**config.mk**
```make
export PLATFORM = asap7
export DESIGN_NAME = ssp_tx_fifo_param
export DESIGN_NICKNAME = d
export VERILOG_FILES = /design/src/rtl/ssp_pkg.sv /design/src/rtl/ssp_fifo_ptr.sv /design/src/rtl/ssp_tx_fifo_param.sv
export SDC_FILE = /design/constraint.sdc
export NUM_CORES = 1
export LEC_CHECK = 0
export ABC_AREA = 0
export BUFFER_PORTS_ARGS = -buffer_cell BUFx3_ASAP7_75t_R
export CORE_ASPECT_RATIO = 0.8
export CORE_MARGIN = 1
export CORE_UTILIZATION = 40
export CORNER = TC
export DETAILED_ROUTE_END_ITERATION = 7
export PLACE_DENSITY = 0.58
export RECOVER_POWER = 25
export SLEW_MARGIN = 20
export SYNTH_ARGS = -nofsm -noshare
export SYNTH_HDL_FRONTEND = slang
export SYNTH_SLANG_ARGS = --single-unit
```
**constraint.sdc**
```tcl
# times in ps, capacitances in fF
create_clock -name pclk -period 640 [get_ports pclk]
set_input_delay 64 -clock pclk [delete_from_list [all_inputs] [get_ports pclk]]
set_output_delay 64 -clock pclk [all_outputs]
set_load 1 [all_outputs]
```
**src/rtl/ssp_pkg.sv**
```systemverilog
// Shared SSP definitions: default data width and FIFO depths for the TX and RX
// buffers, plus the helper that sizes an occupancy counter.
package ssp_pkg;

   localparam int SSP_WIDTH    = 8;
   localparam int SSP_TX_DEPTH = 4;
   localparam int SSP_RX_DEPTH = 4;

   // Bits needed to hold an occupancy value in the range 0..depth inclusive.
   function automatic int ssp_count_w(input int depth);
      return $clog2(depth + 1);
   endfunction

endpackage

```
**src/rtl/ssp_fifo_ptr.sv**
```systemverilog
// Circular buffer pointer: advances by one on inc and wraps from DEPTH-1 back
// to 0, so DEPTH need not be a power of two.
module ssp_fifo_ptr
   import ssp_pkg::*;
#(
   parameter int  DEPTH = SSP_TX_DEPTH,
   localparam int PW    = $clog2(DEPTH)
) (
   input  logic          pclk,
   input  logic          clear,
   input  logic          inc,
   output logic [PW-1:0] ptr
);

   localparam logic [PW-1:0] LAST = PW'(DEPTH - 1);

   // Pointer register with explicit wrap at the last storage slot.
   always_ff @(posedge pclk) begin
      if (clear) begin
         ptr <= '0;
      end else if (inc) begin
         ptr <= (ptr == LAST) ? '0 : ptr + 1'b1;
      end
   end

endmodule

```
**src/rtl/ssp_tx_fifo_param.sv**
```systemverilog
// SSP transmit FIFO: buffers APB-written words for the transmit logic, with an
// explicit head-valid flag, occupancy status, threshold interrupt and sticky
// overflow/underflow error flags.
module ssp_tx_fifo_param
   import ssp_pkg::*;
#(
   parameter int  WIDTH      = SSP_WIDTH,
   parameter int  DEPTH      = SSP_TX_DEPTH,
   parameter int  INTR_LEVEL = DEPTH,
   localparam int CW         = ssp_count_w(DEPTH)
) (
   input  logic             pclk,
   input  logic             clear,
   input  logic             psel,
   input  logic             pwrite,
   input  logic [WIDTH-1:0] pwdata,
   input  logic             remove,
   input  logic             clear_err,
   output logic [WIDTH-1:0] txdata,
   output logic             tmit,
   output logic             ssptxintr,
   output logic             full,
   output logic             empty,
   output logic [CW-1:0]    count,
   output logic             overflow,
   output logic             underflow
);

   localparam int PW = $clog2(DEPTH);

   logic [WIDTH-1:0] mem [DEPTH];
   logic [PW-1:0]    wr_ptr;
   logic [PW-1:0]    rd_ptr;
   logic [CW-1:0]    count_q;

   logic push_req;
   logic pop_acc;
   logic push_acc;
   logic ovf_evt;
   logic unf_evt;

   // A pop frees a slot in the same cycle, so a full FIFO still accepts a
   // push when the head is leaving. A pop on empty never sees the incoming
   // word: there is no write-through.
   assign push_req = psel & pwrite;
   assign pop_acc  = remove & ~empty;
   assign push_acc = push_req & (~full | pop_acc);
   assign ovf_evt  = push_req & full & ~pop_acc;
   assign unf_evt  = remove & empty;

   ssp_fifo_ptr #(.DEPTH(DEPTH)) u_wr_ptr (
      .pclk  (pclk),
      .clear (clear),
      .inc   (push_acc),
      .ptr   (wr_ptr)
   );

   ssp_fifo_ptr #(.DEPTH(DEPTH)) u_rd_ptr (
      .pclk  (pclk),
      .clear (clear),
      .inc   (pop_acc),
      .ptr   (rd_ptr)
   );

   // Storage write; contents are not reset, validity is tracked by count.
   always_ff @(posedge pclk) begin
      if (push_acc && !clear) begin
         mem[wr_ptr] <= pwdata;
      end
   end

   // Occupancy: changes only when exactly one of push/pop is accepted.
   always_ff @(posedge pclk) begin
      if (clear) begin
         count_q <= '0;
      end else begin
         case ({push_acc, pop_acc})
            2'b10:   count_q <= count_q + 1'b1;
            2'b01:   count_q <= count_q - 1'b1;
            default: count_q <= count_q;
         endcase
      end
   end

   // Sticky error flags; a new event in the same cycle beats clear_err.
   always_ff @(posedge pclk) begin
      if (clear) begin
         overflow  <= 1'b0;
         underflow <= 1'b0;
      end else begin
         if (ovf_evt) begin
            overflow <= 1'b1;
         end else if (clear_err) begin
            overflow <= 1'b0;
         end
         if (unf_evt) begin
            underflow <= 1'b1;
         end else if (clear_err) begin
            underflow <= 1'b0;
         end
      end
   end

   // Status is decoded from the registered count only, so none of it depends
   // combinationally on the request inputs.
   assign count     = count_q;
   assign full      = (count_q == CW'(DEPTH));
   assign empty     = (count_q == '0);
   assign tmit      = ~empty;
   assign ssptxintr = (count_q >= CW'(INTR_LEVEL));
   assign txdata    = empty ? '0 : mem[rd_ptr];

endmodule

```
Word-level counts from Yosys, hierarchy flattened

Memories as Yosys holds them, arrays and structs flattened. A register that Yosys moved wholly into a read port is not among the register bits.
Index checks and enable logic that the tools add are counted.

Register bits after elaboration: 9
RAM bits: 32
Input port bits: 14
Output and inout bits: 17
Word-level logic and storage cells: 43
Memories kept: 1

Add/sub/neg operators: 4
$lt $le $gt $ge: 1
Equal/unequal tests: 5
Multiplexer cells: 11
Bitwise operators: 10
Reductions and logical operators: 6

Memory list:

| name | depth | bits a word | rd ports | clocked after memory_dff | wr ports | RTL line                | source |
|---|---|---|---|---|---|---|---|
| mem  | 4     | 8           | 1        | 1                        | 1        | ssp_tx_fifo_param.sv:31 | `logic [WIDTH-1:0] mem [DEPTH];` |

Operator list:

| cell                | count |
|---|---|
| $mux 2              | 4 |
| $mux 8              | 1 |
| $and 1x1->1         | 6 |
| $eq 2x2->1 const B  | 3 |
| $pmux 3 s2          | 1 |
| $reduce_bool 2->1   | 3 |
| $mux 1              | 5 |
| $add 2x1->2 const B | 2 |
| $add 3x1->3 const B | 1 |
| $eq 3x3->1 const B  | 1 |
| $ge 3x3->1 const B  | 1 |
| $logic_not 3->1     | 1 |
| $not 1->1           | 3 |
| $sub 3x1->3 const B | 1 |
| $eq 2x1->1 const B  | 1 |
| $logic_and 1x1->1   | 1 |
| $logic_not 1->1     | 1 |
| $or 1x1->1          | 1 |

Logic depth before layout (Yosys ltp)

Gate-level depths: netlist (run 1).

Word-level depth: 8
Mapped depth: 7
Depth with buffers taken out: 4

Hierarchy

A second synthesis (run 1) with hierarchy kept.

Cell total of the unflattened synthesis: 255
Area total of the unflattened synthesis: 31.376 µm²

Modules (own cells, without submodules):

| module            | times used | cells an instance | area an instance (µm²) | sequential area each (µm²) |
|---|---|---|---|---|
| ssp_tx_fifo_param | 1          | 235               | 28.781                 | 10.789 |
| ssp_fifo_ptr      | 2          | 10                | 1.298                  | 0.583 |

Least setup slack after synthesis (run 1)

Ideal clock, no wire load.

Kind: reg2out
Start point: reg (tool-made name)
End point: out txdata[1]
Arrival time: 179.2 ps
Required time: 576.0 ps
Setup slack: 396.8 ps
Cell stages (with the launch flop): 5
Path buffers: 1
Cell sequence: DFFHQNx1 > BUFx2 > NAND2x1 > OA211x2 > OA21x2

RTL lines:

| what      | RTL line                | source |
|---|---|---|
| to (decl) | ssp_tx_fifo_param.sv:19 | `output logic [WIDTH-1:0] txdata,` |

==> results of run 1 <==
## kinds of logic (layout without fill, tap and decap cells)
group	count (synthesis)	in the layout	share of synthesized area
AOI/OAI and AO/OA	70	70	0.233
xor gates and xnor gates	3	3	0.0152
DFF	43	43	0.397
and+or+nand+nor	81	81	0.238
buffers and inverters	57	82	0.116
## power by group through the flow
stage | clock network, mW | registers (mW) | logic (mW)
floorplan | 0 | 0.111 | 0.0434
global placement | 0 | 0.114 | 0.0500
detailed placement | 0 | 0.114 | 0.0502
CTS | 0.0430 | 0.110 | 0.0504
global route | 0.0453 | 0.110 | 0.0531
finish | 0.0421 | 0.109 | 0.0506
## synth_stat cells
library cell  count
AO21x1           15
BUFx12f           2
OA211x2          18
OR4x1             3
NAND2x1          19
AND2x2            9
AO21x2           19
OA21x2           13
BUFx6f            4
OAI21x1           2
NAND2x2           5
OR2x4             1
XNOR2x2           3
BUFx2             5
OAI22x1           1
NOR2x1            3
INVx1            43
BUFx5             2
NAND3x1           1
OR2x2             2
AOI21x1           1
DFFHQNx1         43
OR3x1             3
AOI211x1          1
AND3x1           35
BUFx3             1
## through the flow
stage	hold slack [ps]	worst slack (ps)	std cells
global placement	66.4	316	328
floorplan	61.2	397	254
CTS	18.5	246	335
global route	16.3	265	337
detailed placement	65.9	312	328
finish	21.4	276	337
## flip-flops by register name, summed over array words and instances, names as in the netlist, named ones only
| signal | count |
|---|---|
| mem | 32 |
| count | 3 |
| u_rd_ptr.ptr | 2 |
| u_wr_ptr.ptr | 2 |
| overflow | 1 |
| underflow | 1 |
## critical path, delay by kind of cell, from the launching register on
family,cells,cell delay [ps]
AND/OR/NAND/NOR,1,9
AO/OA/AOI/OAI,2,60
flip-flops,1,92
buffers and inverters,3,81
## routing by layer
metal	global-route usage	up-vias	wire [um]	share of wire
M5	0.0216	0	24	0.039
M3	0.0956	100	237	0.39
M7	0	-	0	0
M2	0.183	1167	309	0.51
M6	0	0	0	0
M1	-	888	-	-
M4	0.0198	29	37	0.061
## area by class of cell
type,count,area [sq um],share of cell area
Multi-Input combinational cell,154,15.2,0.437
Inverter,43,1.88,0.0540
Sequential cell,43,12.5,0.360
Tap cell,58,1.69,0.0485
Timing Repair Buffer,32,2.83,0.0811
Clock buffer,7,0.685,0.0197
## final timing paths
check / from / end / slack, ps / depth (start not counted)
min reg2reg: mem[3][2]$_DFFE_PP_ / mem[3][2]$_DFFE_PP_ / 66 / 2
max reg2reg: u_wr_ptr.ptr[0]$_SDFFE_PP0P_ / mem[1][2]$_DFFE_PP_ / 341 / 4
min: clear / overflow$_SDFFE_PP0P_ / 21 / 2
max: register / txdata[4] / 276 / 6
==> impl_metrics.py, run 1 <==
metrics = {
    "outcome": {
        "status": "complete, no violations",
    },
    "route": {
        "drt_iter0_drc": 73,
        "drc": 0,
        "avgViaCountPerCell": 6.48,
        "drt_first_pass_iters": 4,
        "vias": 2184,
        "drt_wl_total_um": 609,
        "wire_per_inst_um": 1.81,
        "drtAntennaViolNets": 0,
    },
    "timing": {
        "finalMaxSlewViolations": 0,
        "fmaxAchievable_mhz": 2750,
        "rsz0062_at_grt": "false",
        "post-route-period-util": 0.569,
        "tightest_slew_ps": 119,
        "setup_tns_ps": 0,
        "setup_viol": 0,
        "period_needed_ps": 364,
        "finalHoldViolCount": 0,
        "skew_ps": 5.21,
        "slew_headroom": 0.629,
    },
    "final_layout": {
        "fin_nets": 293,
        "nFillCells": 416,
        "layout_common_cells": "43 x INVx1, 43 x DFFHQNx1, 35 x AND3x1",
        "final_core_util": 0.451,
        "drive_gt1_frac": 0.384,
        "diodes": 0,
        "fin_area_sq_um": 34.9,
        "area_growth_pct": 10.4,
    },
    "clock_tree": {
        "clk_pin_slew_ps": 38,
        "cts_hold_buf": 0,
        "clk_latency_ps": 54,
        "htree_levels": 2,
        "clkSinkCount": 43,
        "tritoncts": "done",
        "cts_repair_resize_count": 0,
        "postCtsSetupBuffers": 0,
        "cts_buffers": 5,
        "cts_max_path_buffers": 2,
        "cts_root_buffer": "BUFx2",
    },
    "logic_synthesis": {
        "yosysWarningCount": 1,
        "synth_area_leaders": "DFFHQNx1 40%, AND3x1 9.7%, OA211x2 6.7%",
        "synth_nets": 268,
        "syn_area_per_cell_sq_um": 0.124,
        "synth_cell_types": 26,
        "synth_top_area_frac": 0.397,
        "syn_inst": 254,
        "synth_largest_area_cell": "DFFHQNx1",
        "ys_ff_latch": 43,
        "netlist_area_sq_um": 31.6,
        "ys_seq_area_frac": 0.397,
    },
    "floorplanning": {
        "core_sq_um": 77.4,
        "die_w_um": 11.9,
        "dieArea_sq_um": 119,
        "initial_core_util": 0.408,
        "fp.dieH_um": 9.95,
        "ioPinCount": 31,
        "std_cell_rows": 29,
    },
    "worst_setup_path": {
        "path_common_cell": "BUFx6f",
        "worstPathArrival_ps": 300,
        "critPathRequiredTime_ps": 576,
        "start_kind": "register",
        "cpMaxStageDelayCell": "DFFHQNx1",
        "crit_path_end_kind": "output port",
        "max_stage_delay_ps": 92,
        "cp_max_fo": 13,
        "crit_type": "register to output port",
        "path_cells": "BUFx6f -> BUFx6f -> NAND2x1 -> OA211x2 -> OA21x2 -> BUFx3",
    },
    "power": {
        "power_frac_clock": 0.208,
        "leakage_nw": 33.1,
        "p_sw_frac": 0.275,
        "irDropWorstVdd_v": 0.00157,
        "power_density_nw_per_um2": 5800,
        "combPwrFrac": 0.250,
        "finalPower_uw": 202,
        "p_int_uw": 147,
        "p_sw_uw": 55.5,
        "seqPwrFrac": 0.541,
    },
    "global_routing": {
        "grt_overflow": 0,
        "grt_usage": 0.0642,
        "grt_first_pass_wirelength_um": 943,
        "grt_pass1_vias": 1891,
        "grt_max_degree": 33,
    },
    "placed_design": {
        "port_buffers": 30,
        "gp_congestion": 0.575,
        "hpwl_um": 445,
        "place_area_sq_um": 34.1,
    },
    "job": {
        "maxCapViolCount": 0,
    },
    "worst_hold_path": {
        "hp-class": "input port to register",
    },
}
Note: power is estimated with default switching activity, not from simulation.
==> run 2, diff against run 1 <==
--- a/config.mk
+++ b/config.mk
@@ -12,7 +12,7 @@
 export CORE_UTILIZATION = 40
 export CORNER = TC
 export DETAILED_ROUTE_END_ITERATION = 7
-export PLACE_DENSITY = 0.58
+export PLACE_DENSITY = 0.61
 export RECOVER_POWER = 25
 export SLEW_MARGIN = 20
 export SYNTH_ARGS = -nofsm -noshare
==> constraint.sdc (replaced) <==
# times in ps, capacitances in fF
create_clock -name pclk -period 330 [get_ports pclk]
set_input_delay 33 -clock pclk [delete_from_list [all_inputs] [get_ports pclk]]
set_output_delay 33 -clock pclk [all_outputs]
set_load 1 [all_outputs]
==> run 2 against run 1 <==
Global-route usage is 0.39 points lower. Largest power group unchanged. Via count is 0.37% lower. Final area is 0.59% higher. Register-to-register slack got worse by 280 ps. Clock power rose by 84%. Sequential power grew 93%. Count of clock-buffer cells in the layout rose by 1. Combinational power grew 97%. Non-clock buffer count is 4 higher. Clock skew up 0.77 ps. Critical endpoint is now txdata[7]. Hold slack worse by 14 ps. Largest cell class unchanged. Critical path depth decreased by 3.
==> impl_metrics.py, run 2 (synthesized netlist as in run 1, its figures left out) <==
metrics = {
    "outcome": {
        "status": "complete, no violations",
    },
    "worst_setup_path": {
        "cpMaxStageDelayCell": "DFFHQNx1",
        "r2r_setup_slack_ps": 66,
        "path_cells": "NAND3x1 -> OA21x2 -> BUFx3",
        "max_stage_delay_ps": 81,
        "critPathRequiredTime_ps": 297,
        "r2r_end": "mem[0][6]$_DFFE_PP_",
        "crit_family": "flip-flops",
        "worstPathArrival_ps": 270,
        "start_kind": "register",
        "crit_cells": 3,
        "r2r_start": "count[0]$_SDFFE_PP0P_",
        "cp.buffers_inverters": 1,
        "crit_path_end_kind": "output port",
        "crit_type": "register to output port",
        "cp_max_fo": 14,
        "reg2reg_depth": 4,
    },
    "timing": {
        "setup_viol": 0,
        "whs_ps": 7.87,
        "tightest_slew_ps": 123,
        "skew_ps": 5.98,
        "period_needed_ps": 303,
        "finalMaxSlewViolations": 0,
        "layout_setup_ws_ps": 27.4,
        "finalHoldViolCount": 0,
        "setup_tns_ps": 0,
        "post-route-period-util": 0.917,
        "rsz0062_at_grt": "false",
        "slew_headroom": 0.616,
        "fmaxAchievable_mhz": 3300,
    },
    "clock_tree": {
        "htree_levels": 2,
        "clkSinkCount": 43,
        "tritoncts": "done",
        "cts_max_path_buffers": 2,
        "clk_pin_slew_ps": 39,
        "cts_root_buffer": "BUFx2",
        "cts_buffers": 5,
        "clk_latency_ps": 54,
        "cts_repair_resize_count": 0,
    },
    "placed_design": {
        "hpwl_um": 418,
        "gp_congestion": 0.525,
        "port_buffers": 30,
        "place_ws_ps": 70.6,
    },
    "route": {
        "avgViaCountPerCell": 6.36,
        "wire_per_inst_um": 1.64,
        "vias": 2176,
        "drt_wl_total_um": 560,
        "drt_iter0_drc": 75,
        "drt_first_pass_iters": 2,
        "drc": 0,
        "drtAntennaViolNets": 0,
    },
    "final_layout": {
        "multi_input_area_sq_um": 15.3,
        "largest_register_ffs": 32,
        "final_core_util": 0.453,
        "fin_nets": 297,
        "diodes": 0,
        "area_growth_pct": 11.1,
        "nFillCells": 400,
        "regMostFlops": "mem",
        "layout_common_cells": "43 x INVx1, 43 x DFFHQNx1, 35 x AND3x1",
        "register_area_sq_um": 12.5,
        "drive_gt1_frac": 0.398,
    },
    "floorplanning": {
        "fp.dieH_um": 9.95,
        "ioPinCount": 31,
        "core_sq_um": 77.4,
        "std_cell_rows": 29,
        "dieArea_sq_um": 119,
        "initial_core_util": 0.408,
        "die_w_um": 11.9,
    },
    "global_routing": {
        "grt_first_pass_wirelength_um": 900,
        "grt_pass1_vias": 1916,
        "grt_usage": 0.0603,
        "grt_overflow": 0,
        "grt_max_degree": 33,
    },
    "worst_hold_path": {
        "hold_path_end": "mem[0][7]$_DFFE_PP_",
        "holdCritStartpoint": "pwdata[7]",
        "hold_depth": 3,
        "hp-class": "input port to register",
    },
    "power": {
        "irDropWorstVdd_v": 0.00272,
        "power_density_nw_per_um2": 11000,
        "leakage_nw": 32.9,
    },
    "job": {
        "maxCapViolCount": 0,
    },
}
-- run 2: how the worst max path moves through the flow --
stage,from,end,slack [ps]
2_1_floorplan,count[0]$_SDFFE_PP0P_,mem[3][4]$_DFFE_PP_,108
3_3_place_gp,count[0]$_SDFFE_PP0P_,register,69
3_5_place_dp,count[0]$_SDFFE_PP0P_,register,71
4_1_cts,count[0]$_SDFFE_PP0P_,txdata[3],21
5_1_grt,count[2]$_SDFFE_PP0P_,txdata[7],13
6_report,count[2]$_SDFFE_PP0P_,txdata[7],27
-- run 2: repair_timing --
action                                  CTS  global route
hold buffers                              4             0
endpoints found under the setup margin    0             0
hold endpoints to repair                  4             0
setup buffers                             0             0
-- run 2: stage by stage --
stage,cell area (sq um),power (mW),cells
3_5_place_dp,34.3,0.317,330
3_3_place_gp,34.3,0.317,330
2_1_floorplan,31.6,0.299,254
6_report,35.1,0.387,342
4_1_cts,35.2,0.390,342
5_1_grt,35.1,0.400,342
-- run 2: metal layers --
layer	GRT usage	wire, um	vias up
M1	-	-	897
M2	0.155	248	1131
M3	0.103	240	122
M4	0.0177	50	26
M5	0.0212	20	0
M6	0	0	0
M7	0	0	-
-- run 2: worst min-delay path: stages --
cell and delay, ps:
BUFx3 17, AND3x1 15, AO21x1 17
-- run 2: cell type report --
class,instances,area share
Multi-Input combinational cell,154,0.436
Sequential cell,43,0.358
Timing Repair Buffer,36,0.0852
Inverter,43,0.0536
Tap cell,58,0.0482
Clock buffer,8,0.0191
-- run 2: where the power goes --
part | switching, mW | total, mW | internal, mW
Clock | 0.0481 | 0.0775 | 0.0294
Sequential | 0.0157 | 0.210 | 0.194
Combinational | 0.0426 | 0.0998 | 0.0571
Total | 0.106 | 0.387 | 0.281
==> run 3, diff against run 2 <==
--- a/config.mk
+++ b/config.mk
@@ -6,7 +6,7 @@
 export NUM_CORES = 1
 export LEC_CHECK = 0
 export ABC_AREA = 0
-export BUFFER_PORTS_ARGS = -buffer_cell BUFx3_ASAP7_75t_R
+export BUFFER_PORTS_ARGS = -buffer_cell BUFx2_ASAP7_75t_R
 export CORE_ASPECT_RATIO = 0.8
 export CORE_MARGIN = 1
 export CORE_UTILIZATION = 40
==> run 3 against run 2 <==
Critical path depth did not move. Total power fell by 4.1%. Die area did not move. Largest power group unchanged. Highest routed layer unchanged. Final area fell by 2.0%.
==> impl_metrics.py, run 3 (synthesized netlist as in run 1, its figures left out) <==
metrics = {
    "outcome": {
        "status": "complete, no violations",
    },
    "floorplanning": {
        "core_sq_um": 77.4,
        "initial_core_util": 0.408,
        "ioPinCount": 31,
        "dieArea_sq_um": 119,
        "fp.dieH_um": 9.95,
        "die_w_um": 11.9,
        "std_cell_rows": 29,
    },
    "final_layout": {
        "largest_register_ffs": 32,
        "layout_common_cells": "43 x INVx1, 43 x DFFHQNx1, 38 x BUFx2",
        "regMostFlops": "mem",
        "register_area_sq_um": 12.5,
        "diodes": 0,
        "nFillCells": 431,
        "fin_nets": 295,
        "area_growth_pct": 8.82,
        "drive_gt1_frac": 0.389,
        "multi_input_area_sq_um": 15.3,
    },
    "power": {
        "power_density_nw_per_um2": 10800,
        "leakage_nw": 31.4,
        "irDropWorstVdd_v": 0.00364,
        "finalPower_uw": 371,
    },
    "clock_tree": {
        "clkSinkCount": 43,
        "htree_levels": 2,
        "cts_max_path_buffers": 2,
        "cts_repair_resize_count": 0,
        "tritoncts": "done",
        "postCtsSetupBuffers": 0,
        "cts_buffers": 5,
        "clk_latency_ps": 53,
        "cts_root_buffer": "BUFx2",
        "clk_pin_slew_ps": 37,
    },
    "route": {
        "route.m4.wl_um": 39,
        "drt_wl_total_um": 552,
        "drtAntennaViolNets": 0,
        "drt_first_pass_iters": 3,
        "drt_iter0_drc": 38,
        "drc": 0,
        "vias": 2098,
        "wl_m3_um": 248,
        "avgViaCountPerCell": 6.21,
        "wl_m2_um": 245,
        "wire_per_inst_um": 1.63,
    },
    "global_routing": {
        "grt_pass1_vias": 1992,
        "grt_usage": 0.0603,
        "grt_overflow": 0,
        "grt_first_pass_wirelength_um": 901,
        "grt_max_degree": 33,
    },
    "timing": {
        "post-route-period-util": 0.922,
        "slew_headroom": 0.608,
        "period_needed_ps": 304,
        "finalMaxSlewViolations": 0,
        "setup_viol": 0,
        "fmaxAchievable_mhz": 3290,
        "skew_ps": 4.24,
        "finalHoldViolCount": 0,
        "setup_tns_ps": 0,
        "tightest_slew_ps": 125,
        "rsz0062_at_grt": "false",
    },
    "worst_setup_path": {
        "r2r_setup_slack_ps": 69,
        "r2r_end": "mem[3][4]$_DFFE_PP_",
        "critPathLaunch": "count[2]$_SDFFE_PP0P_",
        "worstPathArrival_ps": 271,
        "crit_type": "register to output port",
        "reg2reg_depth": 4,
        "r2r_start": "count[0]$_SDFFE_PP0P_",
        "start_kind": "register",
        "crit_path_end_kind": "output port",
        "critPathRequiredTime_ps": 297,
        "endpoint": "txdata[6]",
        "cp_max_fo": 14,
    },
    "placed_design": {
        "hpwl_um": 413,
        "port_buffers": 30,
        "gp_congestion": 0.527,
    },
    "job": {
        "maxCapViolCount": 0,
    },
    "worst_hold_path": {
        "holdCritStartpoint": "pwdata[0]",
        "hp-class": "input port to register",
    },
}
run 3: changes by cell type in the layout (fill, tap and decap cells not counted), sizes merged:
cell,before,now
BUF,44,40
run 3: worst max-delay path: stages, from the launching register on:
cell and delay [ps]:
DFFHQNx1 80, NAND3x1 76, OA21x2 39, BUFx2 19
run 3: stage by stage:
step	worst slack (ps)	util	hold WS (ps)	instance area (sq um)	cells
floorplan	108	-	30.2	31.6	254
global placement	69.7	0.437	56.7	33.8	330
detailed placement	71.1	0.437	57.4	33.8	330
CTS	21.1	0.445	2.17	34.4	338
global route	12.4	0.444	0.657	34.4	338
finish	25.8	0.444	3.57	34.4	338
run 3: layout make-up:
cell class              count  share of cell area
clock buffers               6              0.0127
repair buffers             34              0.0730
inverters                  43              0.0548
flip-flops and latches     43               0.365
multi-input cells         154               0.445
well taps                  58              0.0492
run 3: per-layer routing:
layer / track usage / share of wire / vias up
M4: 0.0201 / 0.071 / 24
M7: 0 / 0 / -
M2: 0.146 / 0.44 / 1088
M3: 0.111 / 0.45 / 95
M1: - / - / 891
M6: 0 / 0 / 0
M5: 0.0187 / 0.034 / 0
run 3: repair_timing:
item | 4_1_cts | 5_1_grt
hold buffers | 2 | 0
endpoints found under the hold margin | 2 | 0
endpoints found under the setup margin | 0 | 0
run 3: worst min path at each step:
stage                                        to  slack (ps)  cells after the start
final                       mem[0][0]$_DFFE_PP_           4                      2
after floorplan           overflow$_SDFFE_PP0P_          30                      1
after global routing        mem[0][0]$_DFFE_PP_         0.7                      2
after global placement    overflow$_SDFFE_PP0P_          57                      2
after detailed placement  overflow$_SDFFE_PP0P_          57                      2
after CTS                   mem[0][0]$_DFFE_PP_           2                      2
run 3: where the power goes:
part / leakage [nW] / total [mW] / internal [mW] / switching, mW
sequential: 9.64 / 0.210 / 0.194 / 0.0160
combinational: 21.4 / 0.0964 / 0.0544 / 0.0420
clock: 0.409 / 0.0644 / 0.0186 / 0.0458
